## src/rtl/snd_pdm_decimator_pkg.sv

```systemverilog
// Shared sizing helpers for the PDM-to-PCM CIC decimator.
package snd_pdm_decimator_pkg;

    // Accumulator width that holds DECIM^ORDER without loss, plus one bit.
    function automatic int cic_acc_w(input int decim, input int order);
        return (order * $clog2(decim)) + 32'sd1;
    endfunction

    // True when v is a positive power of two.
    function automatic bit is_pow2(input int v);
        return (v > 32'sd0) && ((v & (v - 32'sd1)) == 32'sd0);
    endfunction

    // Legal parameter set for the decimator.
    function automatic bit cfg_ok(input int decim, input int order, input int out_bits);
        return is_pow2(decim) && (decim >= 32'sd4) &&
               (order >= 32'sd1) && (order <= 32'sd4) &&
               (out_bits >= 32'sd1) && (out_bits <= (cic_acc_w(decim, order) - 32'sd1));
    endfunction

endpackage

```

## src/rtl/snd_pdm_decimator_comb.sv

```systemverilog
// One registered CIC comb stage: on en, y <= x - previous x (modulo 2^W).
module snd_cic_comb
    import snd_pdm_decimator_pkg::*;
#(
    parameter int W = 25
) (
    input  logic         clk,
    input  logic         reset,
    input  logic         en,
    input  logic [W-1:0] x,
    output logic [W-1:0] y
);

    logic [W-1:0] prev_q;
    logic [W-1:0] prev_d;
    logic [W-1:0] y_q;
    logic [W-1:0] y_d;

    // Difference against the value captured at the previous enable.
    always_comb begin
        prev_d = prev_q;
        y_d    = y_q;
        if (en) begin
            y_d    = x - prev_q;
            prev_d = x;
        end else begin
            y_d    = y_q;
        end
    end

    // Stage state with synchronous reset.
    always_ff @(posedge clk) begin
        if (reset) begin
            prev_q <= {W{1'b0}};
            y_q    <= {W{1'b0}};
        end else begin
            prev_q <= prev_d;
            y_q    <= y_d;
        end
    end

    assign y = y_q;

endmodule

```

## src/rtl/snd_pdm_decimator.sv

```systemverilog
// CIC decimator turning the 1-bit snd stream into unsigned PCM samples
// behind a single-entry valid/ready output register.
module snd_pdm_decimator
    import snd_pdm_decimator_pkg::*;
#(
    parameter int DECIM    = 256,
    parameter int ORDER    = 3,
    parameter int OUT_BITS = 16
) (
    input  logic                clk,
    input  logic                reset,
    input  logic                snd_in,
    output logic [OUT_BITS-1:0] sample,
    output logic                out_valid,
    input  logic                out_ready,
    output logic                overrun
);

    localparam int ACC_W  = cic_acc_w(DECIM, ORDER);
    localparam int CNT_W  = $clog2(DECIM);
    localparam int WARM_W = $clog2(ORDER + 1);

    if (!cfg_ok(DECIM, ORDER, OUT_BITS)) begin : g_bad_cfg
        $error("snd_pdm_decimator: illegal DECIM/ORDER/OUT_BITS combination");
    end

    logic [ACC_W-1:0]    integ_q [ORDER];
    logic [ACC_W-1:0]    integ_d [ORDER];
    logic [CNT_W-1:0]    cnt_q;
    logic [CNT_W-1:0]    cnt_d;
    logic [ORDER-1:0]    en_q;
    logic [ORDER-1:0]    en_d;
    logic [WARM_W-1:0]   warm_q;
    logic [WARM_W-1:0]   warm_d;
    logic [OUT_BITS-1:0] sample_q;
    logic [OUT_BITS-1:0] sample_d;
    logic                valid_q;
    logic                valid_d;
    logic                overrun_q;
    logic                overrun_d;

    logic [ACC_W-1:0]    comb_y_s [ORDER];
    logic                strobe_s;
    logic                res_s;
    logic                keep_s;
    logic [ACC_W-1:0]    r_s;
    logic [OUT_BITS-1:0] sample_new_s;

    // Integrator cascade and decimation counter; both wrap by design.
    always_comb begin
        integ_d[0] = integ_q[0] + {{(ACC_W-1){1'b0}}, snd_in};
        for (int k = 1; k < ORDER; k++) begin
            integ_d[k] = integ_q[k] + integ_q[k-1];
        end
        cnt_d    = cnt_q + {{(CNT_W-1){1'b0}}, 1'b1};
        strobe_s = (cnt_q == {CNT_W{1'b1}});
    end

    // Enable token walking down the comb stages, one stage per cycle.
    always_comb begin
        en_d[0] = strobe_s;
        for (int k = 1; k < ORDER; k++) begin
            en_d[k] = en_q[k-1];
        end
    end

    for (genvar g = 0; g < ORDER; g++) begin : g_comb
        if (g == 0) begin : g_first
            snd_cic_comb #(.W(ACC_W)) u_comb (
                .clk   (clk),
                .reset (reset),
                .en    (strobe_s),
                .x     (integ_q[ORDER-1]),
                .y     (comb_y_s[0])
            );
        end else begin : g_next
            snd_cic_comb #(.W(ACC_W)) u_comb (
                .clk   (clk),
                .reset (reset),
                .en    (en_q[g-1]),
                .x     (comb_y_s[g-1]),
                .y     (comb_y_s[g])
            );
        end
    end

    // Full-scale input gives exactly 2^(ACC_W-1), which is clipped to the top code.
    assign r_s = comb_y_s[ORDER-1];
    always_comb begin
        if (r_s[ACC_W-1]) begin
            sample_new_s = {OUT_BITS{1'b1}};
        end else begin
            sample_new_s = r_s[ACC_W-2 -: OUT_BITS];
        end
    end

    if (ACC_W - 1 > OUT_BITS) begin : g_trunc
        logic unused_lo_s;
        assign unused_lo_s = ^r_s[ACC_W-OUT_BITS-2:0];
    end

    // Warm-up gating and single-entry output register with drop-on-full.
    always_comb begin
        res_s     = en_q[ORDER-1];
        keep_s    = res_s && (warm_q == WARM_W'(ORDER));
        warm_d    = warm_q;
        sample_d  = sample_q;
        valid_d   = valid_q;
        overrun_d = overrun_q;
        if (res_s && (warm_q != WARM_W'(ORDER))) begin
            warm_d = warm_q + {{(WARM_W-1){1'b0}}, 1'b1};
        end else begin
            warm_d = warm_q;
        end
        if (keep_s) begin
            if (!valid_q || out_ready) begin
                sample_d = sample_new_s;
                valid_d  = 1'b1;
            end else begin
                overrun_d = 1'b1;
            end
        end else if (valid_q && out_ready) begin
            valid_d = 1'b0;
        end else begin
            valid_d = valid_q;
        end
    end

    // All state, cleared by the synchronous reset.
    always_ff @(posedge clk) begin
        if (reset) begin
            for (int k = 0; k < ORDER; k++) begin
                integ_q[k] <= {ACC_W{1'b0}};
            end
            cnt_q     <= {CNT_W{1'b0}};
            en_q      <= {ORDER{1'b0}};
            warm_q    <= {WARM_W{1'b0}};
            sample_q  <= {OUT_BITS{1'b0}};
            valid_q   <= 1'b0;
            overrun_q <= 1'b0;
        end else begin
            for (int k = 0; k < ORDER; k++) begin
                integ_q[k] <= integ_d[k];
            end
            cnt_q     <= cnt_d;
            en_q      <= en_d;
            warm_q    <= warm_d;
            sample_q  <= sample_d;
            valid_q   <= valid_d;
            overrun_q <= overrun_d;
        end
    end

    assign sample    = sample_q;
    assign out_valid = valid_q;
    assign overrun   = overrun_q;

endmodule

```

## config.mk

```make
export PLATFORM = asap7
export DESIGN_NAME = snd_pdm_decimator
export DESIGN_NICKNAME = d
export VERILOG_FILES = /design/src/rtl/snd_pdm_decimator_pkg.sv /design/src/rtl/snd_pdm_decimator_comb.sv /design/src/rtl/snd_pdm_decimator.sv
export SDC_FILE = /design/constraint.sdc
export NUM_CORES = 1
export LEC_CHECK = 0
export ABC_AREA = 1
export BUFFER_PORTS_ARGS = -buffer_cell BUFx2_ASAP7_75t_R
export CORE_MARGIN = 1
export CORE_UTILIZATION = 25
export CORNER = BC
export DETAILED_ROUTE_END_ITERATION = 16
export MAX_ROUTING_LAYER = M5
export PLACE_DENSITY = 0.41
export SYNTH_ARGS = -nofsm -noshare
export SYNTH_HDL_FRONTEND = slang
export SYNTH_HIERARCHICAL = 1
export SYNTH_MINIMUM_KEEP_SIZE = 0
export SYNTH_SLANG_ARGS = --single-unit
```

## constraint.sdc

```tcl
# times in ps, capacitances in fF
create_clock -name clk -period 260 [get_ports clk]
set_input_delay 52 -clock clk [delete_from_list [all_inputs] [get_ports clk]]
set_output_delay 52 -clock clk [all_outputs]
set_load 0.5 [all_outputs]
```

==> impl_summary.txt, run 1 <==
----------------------------------------------------
[Final layout]
  Net count of the finished layout ... 2,468
  Area of the multi-input gates ... 193.2 sq um
  FF+latch area ... 72.32 sq um
  Filler Cells Inserted ... 5,282
  Count of antenna diodes in the layout ... 0
  Syn-to-layout area delta ... 3.604%
  Share of post-route cells with drive strength above 1 ... 28.39%
  Fin cells ... 2,785

[CTS]
  CTS Buffer Depth ... 3
  CTS sink cnt ... 248
  Worst-path clk slew ... 12 ps
  Cts bufs inserted ... 17
  Skew-Pair Late Insertion Delay ... 72 ps
  Number of H-tree levels ... 1
  Post-CTS Repair Setup Buffers ... 0
  CTS root buf ... BUFx8_ASAP7_75t_R
  Post-cts gate resize count ... 0
  Clock tree from TritonCTS ... built
  Post-CTS Hold Buffers ... 0

[Hold path]
  Cells on Worst Hold Path ... 4
  Worst Hold Launch ... snd_in
  Path category of the worst min-delay check ... in -> reg
  Endpoint, Worst Hold ... integ_q[0][0]

[STA]
  Max-slew violations ... 0
  Setup Viol. Count Final ... 0
  Tightest Pin Transition ... 123.9 ps
  Final min period ... 242.6 ps
  Max transition margin ... 61.28%
  Unrepaired setup endpoints after global routing ... false
  Final-report hold violation count ... 0
  Max Clock Freq ... 4121 MHz
  Total negative slack for setup checks ... 0 ps
  Final worst-path cycle share ... 93.32%
  Final worst setup slack ... 17.37 ps
  Worst Skew ... 5.926 ps

[Setup path]
  CP Data Arrival Time ... 303 ps
  Worst R2R Start ... cnt_q[0]
  Setup slack, reg-to-reg ... 17 ps
  Required time at the worst-slack endpoint ... 321 ps
  Worst r2r dst ... g_comb[0].g_first.u_comb/prev_q[19]
  Kind of cell adding the most delay to the critical path ... simple AND/OR/NAND/NOR gates
  Critical path start-end classification ... reg -> reg
  CP endpoint kind ... register
  Highest cell delay on the worst timing path ... 43 ps
  Maximum fanout count along the critical path ... 15
  Logic depth of the worst register-to-register path ... 8
  CP most frequent cell ... AND3x1_ASAP7_75t_R
  Nature of the critical path startpoint ... register
  CP Cell Sequence ... NOR2x1 > AND3x1 > AND3x1 > AND3x1 > INVx2 > BUFx3 > NAND2x1 > OA211x2
  Worst-path cell with the longest stage delay ... DFFHQNx1_ASAP7_75t_R
  Crit path buf inv count ... 2

[Synth]
  Post-synthesis instance area ... 292.9 sq um
  Average cell area after synthesis ... 0.1177 sq um
  Net count after synthesis ... 2,498
  Yosys synthesis warning count ... 36
  Number of cells produced by synthesis ... 2,489

[Placement]
  Port Buffers ... 21
  Placer Congestion ... 0.6069
  Worst slack at placement ... 14.66 ps
  Placed instance count ... 2,756
  Half-perimeter wire length after detailed placement ... 5023 microns

[Floorplanning]
  Die ar. ... 1313 sq um
  Chip Width ... 36.23 microns
  Number of I/O pins ... 22
  Placement Rows ... 126
  Die height ... 36.23 microns
  Starting Density ... 25.19%
  Core Box Area ... 1163 sq um

[GRT]
  Vias in the first global route ... 17,830
  First-pass GRT wire length ... 9538 microns
  Pin count of the biggest net entering global routing ... 74
  GRT Total Usage ... 7.387%
  Global route total overflow ... 0

[Power and ir drop]
  Static leakage ... 220.5 nW
  Internal power ... 2.160 mW
  Final Total Pwr ... 2.823 mW
  IR Drop Worst-Case VDD ... 5.685 mV
  Share of total power in sequential cells ... 51.5%
  Share of total power in the clock network ... 44.3%
  Net switching fraction of the power ... 23.47%
  Net switching power figure ... 662.8 uW
  Combinational fraction of design power ... 4.2%
  Power density over the cells ... 9303 nW/um^2

[Outcome]
  Outcome ... completed

[Detailed routing]
  Antenna Nets Post-Route ... 0
  DR WL/cell ... 2.219 microns
  DRC violations left ... 0
  Detailed-route vias per instance ... 6.595
  First-pass iteration count of the detailed router ... 4
  Starting DRT DRC Count ... 204
  Via Count ... 18,370
  Total Routed Length ... 6181 microns

[Job]
  Number of max-cap violations ... 0

----------------------------------------------------
-- power groups by stage --
stage | registers [mW] | logic, mW | clock network (mW)
after floorplan | 1.50 | 0.104 | 0
after global placement | 1.50 | 0.121 | 0
after detailed placement | 1.50 | 0.122 | 0
after CTS | 1.45 | 0.122 | 1.28
after global routing | 1.45 | 0.127 | 1.33
final | 1.45 | 0.120 | 1.25
-- cell usage in the layout (no fill, tap or decap), types with 5 or more instances in the layout --
| cell type | count |
|---|---|
| AND2x2_ASAP7_75t_R | 84 |
| AND3x1_ASAP7_75t_R | 24 |
| AO21x1_ASAP7_75t_R | 79 |
| AOI21x1_ASAP7_75t_R | 246 |
| BUFx16f_ASAP7_75t_R | 14 |
| BUFx2_ASAP7_75t_R | 25 |
| BUFx3_ASAP7_75t_R | 25 |
| BUFx6f_ASAP7_75t_R | 9 |
| DFFHQNx1_ASAP7_75t_R | 248 |
| FAx1_ASAP7_75t_R | 5 |
| INVx1_ASAP7_75t_R | 369 |
| INVx2_ASAP7_75t_R | 18 |
| MAJx2_ASAP7_75t_R | 17 |
| NAND2x1_ASAP7_75t_R | 301 |
| NAND2x2_ASAP7_75t_R | 33 |
| NAND3x1_ASAP7_75t_R | 23 |
| NOR2x1_ASAP7_75t_R | 255 |
| NOR2x2_ASAP7_75t_R | 26 |
| OA211x2_ASAP7_75t_R | 84 |
| OA21x2_ASAP7_75t_R | 140 |
| OAI21x1_ASAP7_75t_R | 182 |
| OR2x2_ASAP7_75t_R | 14 |
| OR4x1_ASAP7_75t_R | 17 |
| XNOR2x2_ASAP7_75t_R | 61 |
| XOR2x1_ASAP7_75t_R | 10 |
| XOR2x2_ASAP7_75t_R | 124 |
-- cell type report --
class / count / area share, %
Clock buffer: 25 / 2.047
Clock inverter: 4 / 0.1201
Inverter: 387 / 5.664
Multi-Input combinational cell: 1750 / 63.65
Sequential cell: 248 / 23.83
Tap cell: 316 / 3.036
Timing Repair Buffer: 55 / 1.657
-- metal layers --
layer  global-route usage [%]  wire length, microns  share of wire, %
M3                      13.47                  3420                55
M4                     0.7395                   137               2.2
M5                     0.5824                    85               1.4
M2                      12.23                  2538                41
M7                          -                     0                 0
M6                          -                     0                 0
-- registers in the layout (all words and copies together) (netlist names) --
signal	flops
g_comb.g_next.u_comb/prev_q	50
g_comb.g_next.u_comb/y	42
cnt_q	8
overrun	1
g_comb.g_first.u_comb/prev_q	25
sample	16
warm_q	2
en_q	3
integ_q	75
g_comb.g_first.u_comb/y	25
out_valid	1
-- worst max path at each step --
stage | start | cells past startpoint | end
after CTS | integ_q[0][51] | 9 | g_comb[0].g_first.u_comb/y[14]
final | cnt_q[0] | 8 | g_comb[0].g_first.u_comb/prev_q[19]
after floorplan | cnt_q[0] | 8 | g_comb[0].g_first.u_comb/prev_q[17]
after global placement | integ_q[0][51] | 9 | g_comb[0].g_first.u_comb/y[14]
after detailed placement | integ_q[0][51] | 9 | g_comb[0].g_first.u_comb/y[14]
after global routing | cnt_q[0] | 8 | g_comb[0].g_first.u_comb/prev_q[19]
-- tightest hold or removal path: cells and delay by family --
kind | cells | cell delay (ps)
AND/OR/NAND/NOR | 2 | 19
buffers and inverters | 2 | 18
-- metrics by stage --
step	cell area, sq um	hold slack [ps]	utilization [%]
6_report	303.5	11.28	26.10
3_5_place_dp	296.9	37.52	25.53
5_1_grt	303.5	9.127	26.10
2_1_floorplan	292.9	36.07	-
4_1_cts	303.5	7.028	26.10
3_3_place_gp	296.9	37.64	25.53
Note: power is estimated with default switching activity, not from simulation.
==> run 2, diff against run 1 <==
--- a/config.mk
+++ b/config.mk
@@ -6,7 +6,7 @@
 export NUM_CORES = 1
 export LEC_CHECK = 0
 export ABC_AREA = 1
-export BUFFER_PORTS_ARGS = -buffer_cell BUFx2_ASAP7_75t_R
+export BUFFER_PORTS_ARGS = -buffer_cell BUFx3_ASAP7_75t_R
 export CORE_MARGIN = 1
 export CORE_UTILIZATION = 25
 export CORNER = BC
==> impl_summary.txt, run 2 (synthesized netlist as in run 1, its figures left out) <==
----------------------------------------------------
[STA]
  Total negative slack for setup checks ... 0 ps (unchanged)
  Final worst-path cycle share ... 92.75% (was 93.32%)
  Max-slew violations ... 0 (unchanged)
  Worst Skew ... 8.769 ps (was 5.926 ps)
  Tightest Pin Transition ... 170.4 ps (was 123.9 ps)
  Unrepaired setup endpoints after global routing ... false (unchanged)
  Max transition margin ... 46.76% (was 61.28%)
  Final-report hold violation count ... 0 (unchanged)
  Final min period ... 241.1 ps (was 242.6 ps)
  Setup Viol. Count Final ... 0 (unchanged)
  Max Clock Freq ... 4147 MHz (was 4121 MHz)
  Final worst setup slack ... 18.86 ps (was 17.37 ps)

[Setup path]
  Maximum fanout count along the critical path ... 5 (was 15)
  CP Data Arrival Time ... 300 ps (was 303 ps)
  CP endpoint kind ... register (unchanged)
  Critical path start-end classification ... reg -> reg (unchanged)
  Required time at the worst-slack endpoint ... 318 ps (was 321 ps)
  Nature of the critical path startpoint ... register (unchanged)

[GRT]
  GRT Total Usage ... 7.267% (was 7.387%)
  Pin count of the biggest net entering global routing ... 74 (unchanged)
  Vias in the first global route ... 17,650 (was 17,830)
  Global route total overflow ... 0 (unchanged)
  First-pass GRT wire length ... 9440 microns (was 9538 microns)

[Final layout]
  FF+latch area ... 72.32 sq um (unchanged)
  Most frequent cells in the layout ... INVx1_ASAP7_75t_R, NAND2x1_ASAP7_75t_R, NOR2x1_ASAP7_75t_R (unchanged)
  Count of antenna diodes in the layout ... 0 (unchanged)
  Filler Cells Inserted ... 5,291 (was 5,282)
  Register containing the most flip-flops in the final layout ... integ_q (unchanged)
  Area of the multi-input gates ... 193.2 sq um (unchanged)
  Leading cell type in the layout, fill and taps excluded ... INVx1_ASAP7_75t_R (unchanged)
  Number of flip-flops under the largest register name ... 75 (unchanged)
  Syn-to-layout area delta ... 3.614% (was 3.604%)
  Regs by FF count ... integ_q (75), g_comb.g_next.u_comb/prev_q (50), g_comb.g_next.u_comb/y (42) (unchanged)
  Fin cells ... 2,783 (was 2,785)
  Net count of the finished layout ... 2,465 (was 2,468)
  Post-layout utilization of the core ... 26.10% (about the same)
  Share of post-route cells with drive strength above 1 ... 28.33% (was 28.39%)

[Placement]
  Placed instance count ... 2,753 (was 2,756)
  Port Buffers ... 21 (unchanged)
  Half-perimeter wire length after detailed placement ... 4970 microns (was 5023 microns)
  Placer Congestion ... 0.6006 (was 0.6069)
  Worst slack at placement ... 15.46 ps (was 14.66 ps)

[Detailed routing]
  Total Routed Length ... 6072 microns (was 6181 microns)
  M3 wire length ... 3352 microns (was 3420 microns)
  Total routed wire length on the M2 layer ... 2483 microns (was 2538 microns)
  First-pass iteration count of the detailed router ... 4 (unchanged)
  Via Count ... 18,320 (was 18,370)
  Antenna Nets Post-Route ... 0 (unchanged)
  Total length of routed M4 wires ... 148 microns (was 137 microns)
  Starting DRT DRC Count ... 187 (was 204)
  DR WL/cell ... 2.182 microns (was 2.219 microns)
  DRC violations left ... 0 (unchanged)
  Detailed-route vias per instance ... 6.583 (was 6.595)

[CTS]
  Post-cts gate resize count ... 0 (unchanged)
  Worst-path clk slew ... 13 ps (was 12 ps)
  Number of H-tree levels ... 1 (unchanged)
  CTS sink cnt ... 248 (unchanged)
  CTS Buffer Depth ... 3 (unchanged)
  Post-CTS Hold Buffers ... 0 (unchanged)
  Clock tree from TritonCTS ... built (unchanged)
  Post-CTS Repair Setup Buffers ... 0 (unchanged)
  Cts bufs inserted ... 17 (unchanged)
  Skew-Pair Late Insertion Delay ... 71 ps (was 72 ps)
  CTS root buf ... BUFx8_ASAP7_75t_R (unchanged)

[Hold path]
  Path category of the worst min-delay check ... in -> reg (unchanged)

[Floorplanning]
  Core Box Area ... 1163 sq um (unchanged)
  Number of I/O pins ... 22 (unchanged)
  Starting Density ... 25.19% (unchanged)
  Chip Width ... 36.23 microns (unchanged)
  Die height ... 36.23 microns (unchanged)
  Die ar. ... 1313 sq um (unchanged)
  Placement Rows ... 126 (unchanged)

[Job]
  Number of max-cap violations ... 0 (unchanged)

[Power and ir drop]
  Power density over the cells ... 9315 nW/um^2 (was 9303 nW/um^2)
  Final Total Pwr ... 2.827 mW (was 2.823 mW)
  Static leakage ... 220.8 nW (was 220.5 nW)
  IR Drop Worst-Case VDD ... 4.540 mV (was 5.685 mV)

[Outcome]
  Outcome ... completed (unchanged)

----------------------------------------------------
==> run 2: area by class of cell <==
| class | instances | area share, % |
|---|---|---|
| Clock buffer | 24 | 2.008 |
| Tap cell | 316 | 3.036 |
| Multi-Input combinational cell | 1750 | 63.64 |
| Sequential cell | 248 | 23.83 |
| Inverter | 387 | 5.664 |
| Clock inverter | 6 | 0.1922 |
| Timing Repair Buffer | 52 | 1.633 |
==> run 2: worst paths after layout <==
| check | from | endpoint | slack (ps) | cells after the start |
|---|---|---|---|---|
| worst max-delay path | integ_q[0][51] | g_comb[0].g_first.u_comb/y[14] | 19 | 9 |
| worst min-delay path | snd_in | integ_q[0][0] | 8 | 4 |
| worst max register to register | integ_q[0][51] | g_comb[0].g_first.u_comb/y[14] | 19 | 9 |
| worst min register to register | en_q[1] | en_q[2] | 36 | 1 |
==> run 2: routing by layer <==
metal	GRT usage [%]	vias to the layer above	part of all wire, %
M7	-	-	0
M4	0.6900	51	2.4
M6	-	0	0
M2	12.18	10180	41
M1	-	7825	-
M3	13.15	270	55
M5	0.5884	0	1.5
==> run 2: worst max-delay path: stages (launching register included) <==
cell,delay [ps]
DFFHQNx1_ASAP7_75t_R,40
INVx1_ASAP7_75t_R,26
INVx1_ASAP7_75t_R,21
FAx1_ASAP7_75t_R,28
NAND2x1_ASAP7_75t_R,11
AOI21x1_ASAP7_75t_R,21
AOI21x1_ASAP7_75t_R,18
OAI21x1_ASAP7_75t_R,19
XOR2x2_ASAP7_75t_R,28
OA21x2_ASAP7_75t_R,15
==> run 2: stage by stage <==
step,area [sq um],hold WS (ps)
finish,303.5,8.310
global route,303.5,5.535
CTS,303.5,0.7182
global placement,296.8,37.18
detailed placement,296.8,37.10
floorplan,292.9,36.07
==> run 2: where the power goes <==
| group | internal [mW] | switching [mW] |
|---|---|---|
| sequential | 1.45 | 0.00604 |
| clock | 0.667 | 0.589 |
| combinational | 0.0432 | 0.0747 |
==> run 3, diff against run 2 <==
--- a/config.mk
+++ b/config.mk
@@ -15,6 +15,4 @@
 export PLACE_DENSITY = 0.41
 export SYNTH_ARGS = -nofsm -noshare
 export SYNTH_HDL_FRONTEND = slang
-export SYNTH_HIERARCHICAL = 1
-export SYNTH_MINIMUM_KEEP_SIZE = 0
 export SYNTH_SLANG_ARGS = --single-unit
==> impl_summary.txt, run 3 <==
----------------------------------------------------
[Detailed routing]
  Starting DRT DRC Count ... 226 (was 187)
  DR WL/cell ... 2.259 microns (was 2.182 microns)
  Total Routed Length ... 6106 microns (was 6072 microns)
  First-pass iteration count of the detailed router ... 3 (was 4)
  Detailed-route vias per instance ... 6.603 (was 6.583)
  Via Count ... 17,850 (was 18,320)
  DRC violations left ... 0 (unchanged)
  Antenna Nets Post-Route ... 0 (unchanged)

[Hold path]
  Endpoint, Worst Hold ... integ_q[0][0] (unchanged)
  Worst Hold Launch ... snd_in (unchanged)
  Cells on Worst Hold Path ... 4 (unchanged)
  Path category of the worst min-delay check ... in -> reg (unchanged)

[Floorplanning]
  Number of I/O pins ... 22 (unchanged)
  Die ar. ... 1269 sq um (was 1313 sq um)
  Die height ... 35.63 microns (was 36.23 microns)
  Starting Density ... 25.14% (was 25.19%)
  Core Box Area ... 1125 sq um (was 1163 sq um)
  Chip Width ... 35.63 microns (was 36.23 microns)
  Placement Rows ... 124 (was 126)

[Synth]
  Area contributors post-synth ... DFFHQNx1_ASAP7_75t_R, AOI21x1_ASAP7_75t_R, NOR2x1_ASAP7_75t_R
  Flip-flop cell with the highest count after synthesis ... DFFHQNx1_ASAP7_75t_R
  Async set or reset register ratio after synthesis ... 0%
  Cell with the most instances after synthesis ... INVx1_ASAP7_75t_R
  Post-synthesis instance area ... 282.7 sq um (was 292.9 sq um)
  Cell type with the largest total area after synthesis ... DFFHQNx1_ASAP7_75t_R
  Net count after synthesis ... 2,405 (was 2,498)
  Top cell type's share of synthesized area ... 25.58%
  Synth Register Bits ... 248
  Distinct cell type count after synthesis ... 44
  Share of the yosys chip area belonging to registers ... 25.58%
  Average cell area after synthesis ... 0.1179 sq um (was 0.1177 sq um)
  Yosys synthesis warning count ... 2 (was 36)
  Number of cells produced by synthesis ... 2,397 (was 2,489)
  Most frequent cells after synthesis ... INVx1_ASAP7_75t_R, AOI21x1_ASAP7_75t_R, DFFHQNx1_ASAP7_75t_R, NOR2x1_ASAP7_75t_R, NAND2x1_ASAP7_75t_R

[Setup path]
  Critical path start-end classification ... reg -> reg (unchanged)
  Kind of cell adding the most delay to the critical path ... simple AND/OR/NAND/NOR gates (was compound AO/OA/AOI/OAI gates)
  CP Cell Sequence ... NOR2x2 > AND3x2 > NAND2x2 > NOR2x2 > NAND2x2 > NOR2x2 > AND2x4 > INVx5 > OAI21x1 (was INVx1 > INVx1 > FAx1 > NAND2x1 > AOI21x1 > AOI21x1 > OAI21x1 > XOR2x2 > OA21x2)
  Maximum fanout count along the critical path ... 26 (was 5)
  Worst R2R Start ... cnt_q[0] (was integ_q[0][51])
  CP endpoint kind ... register (unchanged)
  Nature of the critical path startpoint ... register (unchanged)
  Worst r2r dst ... g_comb[0].g_first.u_comb.y[12] (was g_comb[0].g_first.u_comb/y[14])
  Worst-path cell with the longest stage delay ... DFFHQNx1_ASAP7_75t_R (unchanged)
  Setup slack, reg-to-reg ... 17 ps (was 19 ps)
  Required time at the worst-slack endpoint ... 315 ps (was 318 ps)
  Highest cell delay on the worst timing path ... 47 ps (was 40 ps)
  Logic depth of the worst register-to-register path ... 9 (unchanged)
  Crit path buf inv count ... 1 (was 2)
  CP Data Arrival Time ... 298 ps (was 300 ps)
  CP most frequent cell ... NOR2x2_ASAP7_75t_R

[CTS]
  CTS sink cnt ... 248 (unchanged)
  Number of H-tree levels ... 1 (unchanged)
  Skew-Pair Late Insertion Delay ... 72 ps (was 71 ps)
  Post-CTS Repair Setup Buffers ... 0 (unchanged)
  Worst-path clk slew ... 13 ps (about the same)
  Post-CTS Hold Buffers ... 0 (unchanged)
  CTS Buffer Depth ... 3 (unchanged)
  Cts bufs inserted ... 17 (unchanged)
  Clock tree from TritonCTS ... built (unchanged)
  CTS root buf ... BUFx8_ASAP7_75t_R (unchanged)
  Post-cts gate resize count ... 0 (unchanged)

[Power and ir drop]
  IR Drop Worst-Case VDD ... 4.219 mV (was 4.540 mV)
  Share of total power in sequential cells ... 50.3% (was 51.4%)
  Power density over the cells ... 9812 nW/um^2 (was 9315 nW/um^2)
  Net switching power figure ... 670.2 uW (was 669.7 uW)
  Net switching fraction of the power ... 23.16% (was 23.69%)
  Combinational fraction of design power ... 4.9% (was 4.2%)
  Static leakage ... 209.4 nW (was 220.8 nW)
  Share of total power in the clock network ... 44.8% (was 44.4%)
  Internal power ... 2.223 mW (was 2.157 mW)

[STA]
  Setup Viol. Count Final ... 0 (unchanged)
  Final-report hold violation count ... 0 (unchanged)
  Total negative slack for setup checks ... 0 ps (unchanged)
  Final worst-path cycle share ... 93.38% (was 92.75%)
  Tightest Pin Transition ... 117.5 ps (was 170.4 ps)
  Unrepaired setup endpoints after global routing ... false (unchanged)
  Final min period ... 242.8 ps (was 241.1 ps)
  Max-slew violations ... 0 (unchanged)
  Max Clock Freq ... 4119 MHz (was 4147 MHz)
  Max transition margin ... 63.27% (was 46.76%)
  Worst Skew ... 7.119 ps (was 8.769 ps)

[GRT]
  Vias in the first global route ... 17,420 (was 17,650)
  Global route total overflow ... 0 (unchanged)
  First-pass GRT wire length ... 9502 microns (was 9440 microns)
  GRT Total Usage ... 7.598% (was 7.267%)
  Pin count of the biggest net entering global routing ... 59 (was 74)

[Final layout]
  Syn-to-layout area delta ... 4.317% (was 3.614%)
  Regs by FF count ... integ_q (75), g_comb.g_next.u_comb.prev_q (50), g_comb.g_next.u_comb.y (42) (was integ_q (75), g_comb.g_next.u_comb/prev_q (50), g_comb.g_next.u_comb/y (42))
  Register containing the most flip-flops in the final layout ... integ_q (unchanged)
  Most frequent cells in the layout ... INVx1_ASAP7_75t_R, AOI21x1_ASAP7_75t_R, NOR2x1_ASAP7_75t_R (was INVx1_ASAP7_75t_R, NAND2x1_ASAP7_75t_R, NOR2x1_ASAP7_75t_R)
  Net count of the finished layout ... 2,390 (was 2,465)
  Final design area excluding fillers ... 294.9 sq um (was 303.5 sq um)
  Count of antenna diodes in the layout ... 0 (unchanged)
  Number of flip-flops under the largest register name ... 75 (unchanged)
  Leading cell type in the layout, fill and taps excluded ... INVx1_ASAP7_75t_R (unchanged)
  Share of post-route cells with drive strength above 1 ... 24.12% (was 28.33%)

[Job]
  Number of max-cap violations ... 0 (unchanged)

[Outcome]
  Outcome ... completed (unchanged)

[Placement]
  Port Buffers ... 21 (unchanged)
  Placement Cell Area ... 287.9 sq um (was 296.8 sq um)
  Placer Congestion ... 0.6204 (was 0.6006)
  Half-perimeter wire length after detailed placement ... 5049 microns (was 4970 microns)

----------------------------------------------------
-- run 3: per-layer routing --
metal / up-vias / global-route usage [%] / wire length [microns]
M1: 7581 / - / -
M4: 55 / 0.8016 / 150
M7: - / - / 0
M3: 288 / 13.55 / 3349
M5: 0 / 0.7572 / 97
M6: 0 / - / 0
M2: 9925 / 12.74 / 2509
-- run 3: per-stage QoR --
| stage | hold WS [ps] | cells | power (mW) | worst slack, ps | util (%) |
|---|---|---|---|---|---|
| final | 7.963 | 2703 | 2.893 | 17.22 | 26.22 |
| after global routing | 4.365 | 2703 | 2.981 | 5.638 | 26.22 |
| after CTS | 2.394 | 2703 | 2.932 | 21.21 | 26.22 |
| after detailed placement | 36.60 | 2674 | 1.647 | 18.56 | 25.60 |
| after global placement | 36.42 | 2674 | 1.646 | 18.47 | 25.60 |
| after floorplan | 35.57 | 2397 | 1.630 | 28.90 | - |
-- run 3: worst register-to-register path: cells and delay by family, from the launching register on --
kind,cells,stage delay [ps]
simple gates,7,112
flops,1,47
compound gates,1,37
buf+inv,1,31
-- run 3: final cells by class --
class	count	area (sq um)
inverters	406	18.25
multi-input cells	1659	183.6
flip-flops and latches	248	72.33
clock buffers	25	6.619
clock inverters	4	0.3645
repair buffers	50	4.607
fillers	5076	829.6
well taps	311	9.069
-- run 3: kinds of logic after synthesis --
| kind of cell | after synthesis | share of synthesized area (%) |
|---|---|---|
| adder cells (fa/ha/maj) | 24 | 1.217 |
| XOR/XNOR | 179 | 10.23 |
| AND/OR/NAND/NOR | 746 | 25.65 |
| flip-flops | 248 | 25.58 |
| AO/OA/AOI/OAI | 710 | 27.87 |
| buffers and inverters | 490 | 9.454 |
-- run 3: how the worst max path moves through the flow --
stage,start,end,cells past startpoint
after CTS,integ_q[0][50],g_comb[0].g_first.u_comb.y[18],11
after floorplan,integ_q[0][51],integ_q[0][60],10
final,cnt_q[0],g_comb[0].g_first.u_comb.y[12],9
after detailed placement,integ_q[0][50],integ_q[0][60],10
after global placement,integ_q[0][25],integ_q[0][60],10
after global routing,cnt_q[0],g_comb[0].g_first.u_comb.y[12],9
-- run 3: power by group through the flow --
stage                     Combinational (mW)  Sequential (mW)  Clock (mW)
after CTS                              0.144             1.46        1.33
final                                  0.141             1.46        1.30
after floorplan                        0.126             1.50           0
after detailed placement               0.143             1.50           0
after global placement                 0.142             1.50           0
after global routing                   0.150             1.45        1.38
